<file path="src/rtl/ppu_vram_arbiter.sv">
// ppu_vram_arbiter
// Single-port VRAM arbiter for the PPU. A read-only renderer port and a
// read/write CPU port each own a 1-deep request slot. Accesses take two
// cycles (ADDR, DATA), with nametable and palette mirroring applied at
// grant time. Read data is returned together with a one-cycle ack pulse.
module ppu_vram_arbiter #(
   parameter int ADDR_W = 14,
   parameter int DATA_W = 8
) (
   input  logic              i_clk,
   input  logic              i_reset,
   input  logic              i_render_active,
   input  logic              i_mirror_v,
   input  logic              i_ren_req,
   input  logic [15:0]       i_ren_addr,
   output logic              o_ren_ack,
   output logic [DATA_W-1:0] o_ren_rdata,
   input  logic              i_cpu_req,
   input  logic              i_cpu_we,
   input  logic [15:0]       i_cpu_addr,
   input  logic [DATA_W-1:0] i_cpu_wdata,
   output logic              o_cpu_ack,
   output logic [DATA_W-1:0] o_cpu_rdata,
   output logic [ADDR_W-1:0] o_mem_addr,
   output logic              o_mem_we,
   output logic [DATA_W-1:0] o_mem_wdata,
   input  logic [DATA_W-1:0] i_mem_rdata,
   output logic              o_ovf_err
);

   typedef enum logic [1:0] {S_IDLE, S_ADDR, S_DATA} state_t;

   state_t            r_state;
   state_t            w_state_nxt;

   // Request slots
   logic              r_ren_pend;
   logic [13:0]       r_ren_addr;
   logic              r_cpu_pend;
   logic              r_cpu_we;
   logic [13:0]       r_cpu_addr;
   logic [DATA_W-1:0] r_cpu_wdata;

   // Owner of the access in flight
   logic              r_own_cpu;
   logic              r_own_we;

   logic              r_ren_ack;
   logic              r_cpu_ack;
   logic [DATA_W-1:0] r_ren_rdata;
   logic [DATA_W-1:0] r_cpu_rdata;
   logic [ADDR_W-1:0] r_mem_addr;
   logic              r_mem_we;
   logic [DATA_W-1:0] r_mem_wdata;
   logic              r_ovf_err;

   logic              w_ren_want;
   logic              w_cpu_want;
   logic              w_gnt_ren;
   logic              w_gnt_cpu;
   logic              w_gnt;
   logic [13:0]       w_g_addr;
   logic              w_g_we;
   logic [DATA_W-1:0] w_g_wdata;
   logic              w_g_chr;
   logic              w_bank;
   logic [13:0]       w_map_addr;
   logic              w_unused_addr_hi;

   // A request pulse is eligible for grant in the cycle it arrives; an
   // occupied slot is always served before the pulse that arrives with it.
   assign w_ren_want = r_ren_pend | i_ren_req;
   assign w_cpu_want = r_cpu_pend | i_cpu_req;
   assign w_gnt      = w_gnt_ren | w_gnt_cpu;

   assign w_unused_addr_hi = ^{i_ren_addr[15:14], i_cpu_addr[15:14]};

   // State register
   always_ff @(posedge i_clk or negedge i_reset) begin
      if (!i_reset) r_state <= S_IDLE;
      else          r_state <= w_state_nxt;
   end

   // Next state and grant decision (only in IDLE and DATA)
   always_comb begin
      w_state_nxt = r_state;
      w_gnt_ren   = 1'b0;
      w_gnt_cpu   = 1'b0;
      case (r_state)
         S_IDLE, S_DATA: begin
            if (i_render_active) begin
               w_gnt_ren = w_ren_want;
               w_gnt_cpu = w_cpu_want & ~w_ren_want;
            end else begin
               w_gnt_cpu = w_cpu_want;
               w_gnt_ren = w_ren_want & ~w_cpu_want;
            end
            w_state_nxt = (w_gnt_ren | w_gnt_cpu) ? S_ADDR : S_IDLE;
         end
         S_ADDR:  w_state_nxt = S_DATA;
         default: w_state_nxt = S_IDLE;
      endcase
   end

   // Granted request fields and the mirrored physical address
   always_comb begin
      w_g_addr  = '0;
      w_g_we    = 1'b0;
      w_g_wdata = '0;
      if (w_gnt_cpu) begin
         w_g_addr  = r_cpu_pend ? r_cpu_addr  : i_cpu_addr[13:0];
         w_g_we    = r_cpu_pend ? r_cpu_we    : i_cpu_we;
         w_g_wdata = r_cpu_pend ? r_cpu_wdata : i_cpu_wdata;
      end else if (w_gnt_ren) begin
         w_g_addr  = r_ren_pend ? r_ren_addr  : i_ren_addr[13:0];
      end
      w_g_chr    = ~w_g_addr[13];
      w_bank     = i_mirror_v ? w_g_addr[10] : w_g_addr[11];
      w_map_addr = w_g_addr;
      if (w_g_addr[13] && (w_g_addr[13:8] != 6'h3F)) begin
         w_map_addr = {3'b100, w_bank, w_g_addr[9:0]};
      end else if (w_g_addr[13]) begin
         w_map_addr = {6'h3F, 3'b000,
                       (w_g_addr[1:0] == 2'b00) ? 1'b0 : w_g_addr[4],
                       w_g_addr[3:0]};
      end
   end

   // Slots, memory-side drive, data return and overflow flag
   always_ff @(posedge i_clk or negedge i_reset) begin
      if (!i_reset) begin
         r_ren_pend  <= 1'b0;
         r_ren_addr  <= '0;
         r_cpu_pend  <= 1'b0;
         r_cpu_we    <= 1'b0;
         r_cpu_addr  <= '0;
         r_cpu_wdata <= '0;
         r_own_cpu   <= 1'b0;
         r_own_we    <= 1'b0;
         r_ren_ack   <= 1'b0;
         r_cpu_ack   <= 1'b0;
         r_ren_rdata <= '0;
         r_cpu_rdata <= '0;
         r_mem_addr  <= '0;
         r_mem_we    <= 1'b0;
         r_mem_wdata <= '0;
         r_ovf_err   <= 1'b0;
      end else begin
         r_ren_ack <= 1'b0;
         r_cpu_ack <= 1'b0;

         // Granted slot reloads only if a fresh pulse arrives behind it
         if (w_gnt_ren) begin
            r_ren_pend <= r_ren_pend & i_ren_req;
            if (r_ren_pend && i_ren_req) r_ren_addr <= i_ren_addr[13:0];
         end else if (i_ren_req) begin
            if (r_ren_pend) begin
               r_ovf_err <= 1'b1;
            end else begin
               r_ren_pend <= 1'b1;
               r_ren_addr <= i_ren_addr[13:0];
            end
         end

         if (w_gnt_cpu) begin
            r_cpu_pend <= r_cpu_pend & i_cpu_req;
            if (r_cpu_pend && i_cpu_req) begin
               r_cpu_addr  <= i_cpu_addr[13:0];
               r_cpu_we    <= i_cpu_we;
               r_cpu_wdata <= i_cpu_wdata;
            end
         end else if (i_cpu_req) begin
            if (r_cpu_pend) begin
               r_ovf_err <= 1'b1;
            end else begin
               r_cpu_pend  <= 1'b1;
               r_cpu_addr  <= i_cpu_addr[13:0];
               r_cpu_we    <= i_cpu_we;
               r_cpu_wdata <= i_cpu_wdata;
            end
         end

         // CHR is ROM: the write completes but never strobes memory
         if (w_gnt) begin
            r_mem_addr  <= ADDR_W'(w_map_addr);
            r_mem_we    <= w_g_we & ~w_g_chr;
            r_mem_wdata <= w_g_wdata;
            r_own_cpu   <= w_gnt_cpu;
            r_own_we    <= w_g_we;
         end else begin
            r_mem_we    <= 1'b0;
         end

         if (r_state == S_DATA) begin
            if (r_own_cpu) begin
               r_cpu_ack <= 1'b1;
               if (!r_own_we) r_cpu_rdata <= i_mem_rdata;
            end else begin
               r_ren_ack   <= 1'b1;
               r_ren_rdata <= i_mem_rdata;
            end
         end
      end
   end

   assign o_ren_ack   = r_ren_ack;
   assign o_ren_rdata = r_ren_rdata;
   assign o_cpu_ack   = r_cpu_ack;
   assign o_cpu_rdata = r_cpu_rdata;
   assign o_mem_addr  = r_mem_addr;
   assign o_mem_we    = r_mem_we;
   assign o_mem_wdata = r_mem_wdata;
   assign o_ovf_err   = r_ovf_err;

endmodule
</file>
<file path="config.mk">
export PLATFORM = asap7
export DESIGN_NAME = ppu_vram_arbiter
export DESIGN_NICKNAME = d
export VERILOG_FILES = /design/src/rtl/ppu_vram_arbiter.sv
export SDC_FILE = /design/constraint.sdc
export NUM_CORES = 1
export LEC_CHECK = 0
export BUFFER_PORTS_ARGS = -buffer_cell BUFx2_ASAP7_75t_R
export CORE_MARGIN = 1
export CORE_UTILIZATION = 51
export CORNER = BC
export DETAILED_ROUTE_END_ITERATION = 7
export PLACE_DENSITY_LB_ADDON = 0.25
export SLEW_MARGIN = 30
export SYNTH_ARGS = -nofsm -noshare
export SYNTH_HDL_FRONTEND = slang
export SYNTH_SLANG_ARGS = --single-unit
</file>
<file path="constraint.sdc">
# times in ps, capacitances in fF
create_clock -name i_clk -period 626 [get_ports i_clk]
set_input_delay 125.2 -clock i_clk [delete_from_list [all_inputs] [get_ports i_clk]]
set_output_delay 125.2 -clock i_clk [all_outputs]
set_load 5 [all_outputs]
</file>
==> results of run 1 <==
kinds of logic after synthesis:
group	share of synthesized area
buffers and inverters	0.0809
AND/OR/NAND/NOR	0.147
AO/OA/AOI/OAI	0.253
flip-flops	0.514
adder cells (fa/ha/maj)	0.00419
other	0.000698
area by class of cell:
type | count | share of cell area
Timing Repair Buffer | 96 | 0.0941
Inverter | 54 | 0.0330
Sequential cell | 85 | 0.430
Multi-Input combinational cell | 257 | 0.338
Clock buffer | 12 | 0.0200
Clock inverter | 4 | 0.00466
Tie cell | 85 | 0.0496
Tap cell | 80 | 0.0311
per-layer routing:
| layer | up-vias | track usage | part of all wire |
|---|---|---|---|
| M3 | 277 | 0.179 | 0.49 |
| M6 | 0 | 0 | 0 |
| M1 | 1656 | - | - |
| M2 | 2460 | 0.205 | 0.35 |
| M5 | 0 | 0.0362 | 0.042 |
| M7 | - | 0 | 0 |
| M4 | 54 | 0.0310 | 0.11 |
per-stage QoR:
stage / hold WS, ps / total power [mW] / instances / util / worst slack (ps)
final: 37.4 / 1.15 / 673 / 0.631 / 296
after global routing: 38.2 / 1.19 / 673 / 0.631 / 293
after CTS: 37.6 / 1.15 / 673 / 0.631 / 301
after detailed placement: 37.1 / 1.02 / 657 / 0.615 / 253
after global placement: 37.3 / 1.01 / 657 / 0.615 / 253
after floorplan: 35.9 / 0.929 / 508 / - / 356
registers in the layout, summed over array words and instances, names as in the netlist, 2 cells and up:
register and count:
r_ren_addr 14, o_mem_addr 14, o_ren_rdata 8, r_cpu_addr 14, o_mem_wdata 8, r_state 2
r_cpu_wdata 8, o_cpu_rdata 8
layout by cell type, fill, tap and decap left out, types with 2 or more instances in the layout:
cell type / synthesis / routed
AND2x2: 3 / 3
AND3x1: 3 / 3
AO21x1: 57 / 57
AO21x2: 2 / 2
AO221x2: 4 / 4
AO32x1: 12 / 12
AOI22x1: 5 / 5
BUFx2: 14 / 92
BUFx3: 6 / 4
BUFx4: 0 / 9
BUFx8: 0 / 2
DFFASRHQNx1: 85 / 85
INVx1: 49 / 49
INVx2: 3 / 3
INVx3: 1 / 2
INVx4: 1 / 3
MAJx2: 2 / 2
NAND2x1: 47 / 47
NOR2x1: 41 / 41
OA211x2: 4 / 4
OA21x2: 57 / 57
OAI21x1: 5 / 5
OAI22x1: 3 / 3
OR3x1: 4 / 4
TIEHIx1: 1 / 85
path summary, 6_finish.rpt:
| path | start | to | slack (ps) | cells past startpoint |
|---|---|---|---|---|
| max reg2reg | r_cpu_pend | o_mem_addr[12] | 310 | 7 |
| min reg2reg | o_ovf_err | o_ovf_err | 37 | 1 |
| min | o_ovf_err | o_ovf_err | 37 | 1 |
| max | i_ren_req | r_cpu_wdata[7] | 296 | 8 |
| min in group asynchronous | i_reset | o_ren_rdata[0] | 95 | 1 |
| max in group asynchronous | i_reset | o_mem_addr[12] | 420 | 2 |
power groups by stage:
stage                     registers (mW)  clock network (mW)  logic [mW]
after global routing               0.424               0.144       0.618
after detailed placement           0.425                   0       0.592
after CTS                          0.419               0.138       0.594
after global placement             0.423                   0       0.584
final                              0.419               0.137       0.592
after floorplan                    0.416                   0       0.513
==> results.py, run 1 <==
metrics = {
    "pwr": {
        "power_frac_seq": 0.365,
        "comb_power_share": 0.516,
        "power.density_nw_per_um2": 15300,
        "p_leak_nw": 33.6,
        "swShare": 0.400,
        "p_clk_frac": 0.119,
        "ir_drop_v": 0.00582,
        "internal_power_mw": 0.689,
        "netSwitchingPower_mw": 0.459,
    },
    "floorplanning": {
        "die_area_sq_um": 171,
        "num_rows": 40,
        "die_w_um": 13.1,
        "die-height_um": 13.1,
        "initial_core_util": 0.527,
        "io_pins": 97,
        "coreArea_sq_um": 119,
    },
    "grt": {
        "track_usage": 0.0913,
        "gr-total-overflow": 0,
        "grt_max_degree": 49,
        "grt_pass1_wl_um": 1990,
        "grt_pass1_vias": 4280,
    },
    "yosys": {
        "syn-cell-area_sq_um": 62.7,
        "synth_top_area_frac": 0.514,
        "netlist_top_cells_count": "DFFASRHQNx1, AO21x1, OA21x2",
        "synth_ff_type": "DFFASRHQNx1",
        "yosys_warnings": 1,
        "async_reset_ff_frac": 1.00,
        "yosysMostFrequentCell": "DFFASRHQNx1",
        "syn_area_per_cell_sq_um": 0.148,
        "yosysUniqueCellTypes": 34,
        "yosysTopAreaCell": "DFFASRHQNx1",
        "ys_top_cells_by_area": "DFFASRHQNx1, OA21x2, AO21x1",
        "yosys_register_bits": 85,
        "ys_seq_area_frac": 0.514,
        "synth_cells": 424,
    },
    "clock_tree": {
        "post_cts_resize_count": 0,
        "cts.sinks": 85,
        "cts_setup_buffers": 0,
        "hold_buffers": 0,
        "cts_tree": "done",
        "numCtsBuffers": 9,
        "cts.reportedPaths.clkPinSlew_ps": 20,
        "root_buffer": "BUFx4",
        "clk_path_buf_depth": 2,
        "htreeDepth": 3,
        "insertion_delay_ps": 47,
    },
    "status": {
        "status": "complete, no violations",
    },
    "critical_path": {
        "critical_path.top_delay_family": "compound AO/OA/AOI/OAI gates",
        "critPathMaxStageDelay_ps": 63,
        "cp.arrival_ps": 363,
        "path_class": "in -> reg",
        "worstPathMaxFanout": 24,
        "crit_buf_inv": 3,
        "crit_top_cell": "AO21x1",
        "setup.worst_path.end_class": "register",
        "required_ps": 659,
        "cp_slowest_cell": "AO21x1",
        "cp-start-kind": "input port",
        "path_cells": "BUFx2, INVx2, AO21x2, AO21x1, AO21x1, BUFx3, NAND2x1, OA21x2",
    },
    "route": {
        "m2Wirelength_um": 439,
        "postRouteAntennaNets": 0,
        "first_iter_violations": 121,
        "drt_wl_total_um": 1240,
        "vias": 4447,
        "viasPerCell": 6.61,
        "wl_m4_um": 140,
        "post_drt_wl_per_cell_um": 1.85,
        "dr.pass1.iters": 4,
        "drcViolationCount": 0,
        "dr_wl_m3_um": 610,
    },
    "finish": {
        "layout-drive-gt1-share": 0.327,
        "antenna_cells": 0,
        "fill_cells": 655,
        "fin_area_sq_um": 75.0,
        "multi_input_area_sq_um": 25.4,
        "ff_latch_area_sq_um": 32.2,
        "areaGrowthSynthToFinish_pct": 19.7,
        "nets": 643,
    },
    "sta": {
        "final.setup_skew_ps": 2.90,
        "finalCriticalPeriod_ps": 330,
        "relSlewSlack": 0.456,
        "rsz0062_at_grt": "no",
        "period_share": 0.526,
        "tns_ps": 0,
        "setup_viol": 0,
        "tightest_slew_ps": 174,
        "finalHoldViolCount": 0,
        "fmax_mhz": 3030,
        "slew_violations": 0,
    },
    "placement": {
        "numPortBuffers": 92,
        "gp_congestion": 0.554,
        "hpwlAfterDp_um": 889,
        "place_area_sq_um": 73.2,
    },
    "worst_hold_path": {
        "hold_class": "reg -> reg",
    },
    "run": {
        "maxCapViolCount": 0,
    },
}
No activity file was read; power rests on OpenSTA's default activity.
==> run 2: changes to the inputs <==
==> constraint.sdc (replaced) <==
# times in ps, capacitances in fF
create_clock -name i_clk -period 300 [get_ports i_clk]
set_input_delay 60 -clock i_clk [delete_from_list [all_inputs] [get_ports i_clk]]
set_output_delay 60 -clock i_clk [all_outputs]
set_load 5 [all_outputs]
==> results.py, run 2 (same netlist as run 1, synthesis figures left out) <==
metrics = {
    "sta": {
        "tns_ps": 0,
        "finalCriticalPeriod_ps": 253,
        "period_share": 0.842,
        "setup_viol": 0,
        "setup_ws_ps": 47.3,
        "final.setup_skew_ps": 4.02,
        "finalHoldViolCount": 0,
        "fmax_mhz": 3960,
        "slew_violations": 0,
        "relSlewSlack": 0.657,
        "rsz0062_at_grt": "no",
        "tightest_slew_ps": 110,
    },
    "route": {
        "postRouteAntennaNets": 0,
        "viasPerCell": 6.61,
        "drcViolationCount": 0,
        "vias": 4475,
        "post_drt_wl_per_cell_um": 1.80,
        "drt_wl_total_um": 1220,
        "dr.pass1.iters": 4,
        "first_iter_violations": 121,
    },
    "floorplanning": {
        "coreArea_sq_um": 119,
        "num_rows": 40,
        "io_pins": 97,
        "die_w_um": 13.1,
        "die-height_um": 13.1,
        "initial_core_util": 0.527,
        "die_area_sq_um": 171,
    },
    "status": {
        "status": "complete, no violations",
    },
    "pwr": {
        "comb_power_share": 0.522,
        "internal_power_mw": 1.42,
        "ir_drop_v": 0.0124,
        "power_frac_seq": 0.370,
        "p_clk_frac": 0.108,
        "p_leak_nw": 33.9,
        "power.density_nw_per_um2": 31500,
        "netSwitchingPower_mw": 0.949,
        "swShare": 0.400,
    },
    "grt": {
        "gr-total-overflow": 0,
        "track_usage": 0.0911,
        "grt_util_m2": 0.207,
        "grt_pass1_vias": 4201,
        "busiest_layer": "M2",
        "grt_pass1_wl_um": 1990,
        "grt_use_m3": 0.177,
        "grt_max_degree": 47,
        "m4_usage": 0.0299,
    },
    "clock_tree": {
        "root_buffer": "BUFx4",
        "hold_buffers": 0,
        "insertion_delay_ps": 48,
        "cts.sinks": 85,
        "cts.reportedPaths.clkPinSlew_ps": 19,
        "htreeDepth": 3,
        "clk_path_buf_depth": 2,
        "post_cts_resize_count": 0,
        "cts_setup_buffers": 0,
        "cts_tree": "done",
        "numCtsBuffers": 9,
    },
    "worst_hold_path": {
        "hold_class": "in -> async",
    },
    "critical_path": {
        "reg2reg_slack_ps": 47,
        "worstPathMaxFanout": 42,
        "r2r_start": "r_cpu_pend",
        "cp-start-kind": "register",
        "setup.worst_path.end_class": "register",
        "path_class": "reg -> reg",
        "worstReg2RegEnd": "o_mem_addr[12]",
        "required_ps": 335,
        "cp.arrival_ps": 288,
        "r2r_cells": 6,
    },
    "finish": {
        "nets": 647,
        "final_common_cell": "BUFx2",
        "fill_cells": 636,
        "antenna_cells": 0,
        "areaGrowthSynthToFinish_pct": 20.1,
        "final_cell_mix": "BUFx2, DFFASRHQNx1, TIEHIx1",
        "layout-drive-gt1-share": 0.332,
    },
    "placement": {
        "hpwlAfterDp_um": 892,
        "numPortBuffers": 92,
        "place_ws_ps": 50.3,
        "gp_congestion": 0.546,
    },
    "run": {
        "maxCapViolCount": 0,
    },
}
run 2: worst max-delay path by stage:
stage / startpoint / end / slack, ps / cells past startpoint
4_1_cts: r_cpu_pend / o_mem_addr[12] / 49 / 6
3_3_place_gp: r_cpu_pend / o_mem_addr[12] / 52 / 6
3_5_place_dp: r_cpu_pend / o_mem_addr[12] / 50 / 6
2_1_floorplan: r_cpu_pend / o_mem_addr[11] / 90 / 6
6_report: r_cpu_pend / o_mem_addr[12] / 47 / 6
5_1_grt: r_cpu_pend / o_mem_addr[11] / 39 / 6
run 2: cell type report:
type                       instances  area (sq um)  share of cell area
timing repair buffer             100          7.58               0.101
tie                               85          3.72              0.0494
multi-input combinational        257          25.4               0.337
sequential                        85          32.2               0.428
tap                               80          2.33              0.0310
clock buffer                      13          1.37              0.0182
clock inverter                     3         0.233             0.00310
inverter                          54          2.48              0.0329
run 2: metrics by stage:
stage | std cells | util | area [sq um] | total power, mW | hold slack (ps)
final | 677 | 0.633 | 75.3 | 2.37 | 22.1
after global routing | 677 | 0.633 | 75.3 | 2.45 | 21.7
after CTS | 677 | 0.633 | 75.3 | 2.38 | 23.3
after detailed placement | 661 | 0.619 | 73.7 | 2.13 | 38.2
after global placement | 661 | 0.619 | 73.7 | 2.11 | 37.1
after floorplan | 508 | - | 66.4 | 1.94 | 35.9
run 2: per-layer routing:
metal  vias to the layer above  routed length [um]
M7                           -                   0
M6                           0                   0
M5                           2                  54
M4                          56                 141
M3                         285                 589
M2                        2468                 435
M1                        1664                   -
run 2: worst max-delay path: stages (launching register included):
cell and delay, ps:
DFFASRHQNx1 67, BUFx3 48, NOR2x1 15, AO21x1 15, AO32x1 23, AND5x2 39, AO221x2 21
run 2: power groups by stage:
stage | clock, mW | sequential [mW] | combinational, mW
CTS | 0.258 | 0.878 | 1.24
global placement | 0 | 0.886 | 1.22
global route | 0.272 | 0.889 | 1.29
floorplan | 0 | 0.868 | 1.07
finish | 0.256 | 0.877 | 1.24
detailed placement | 0 | 0.890 | 1.24
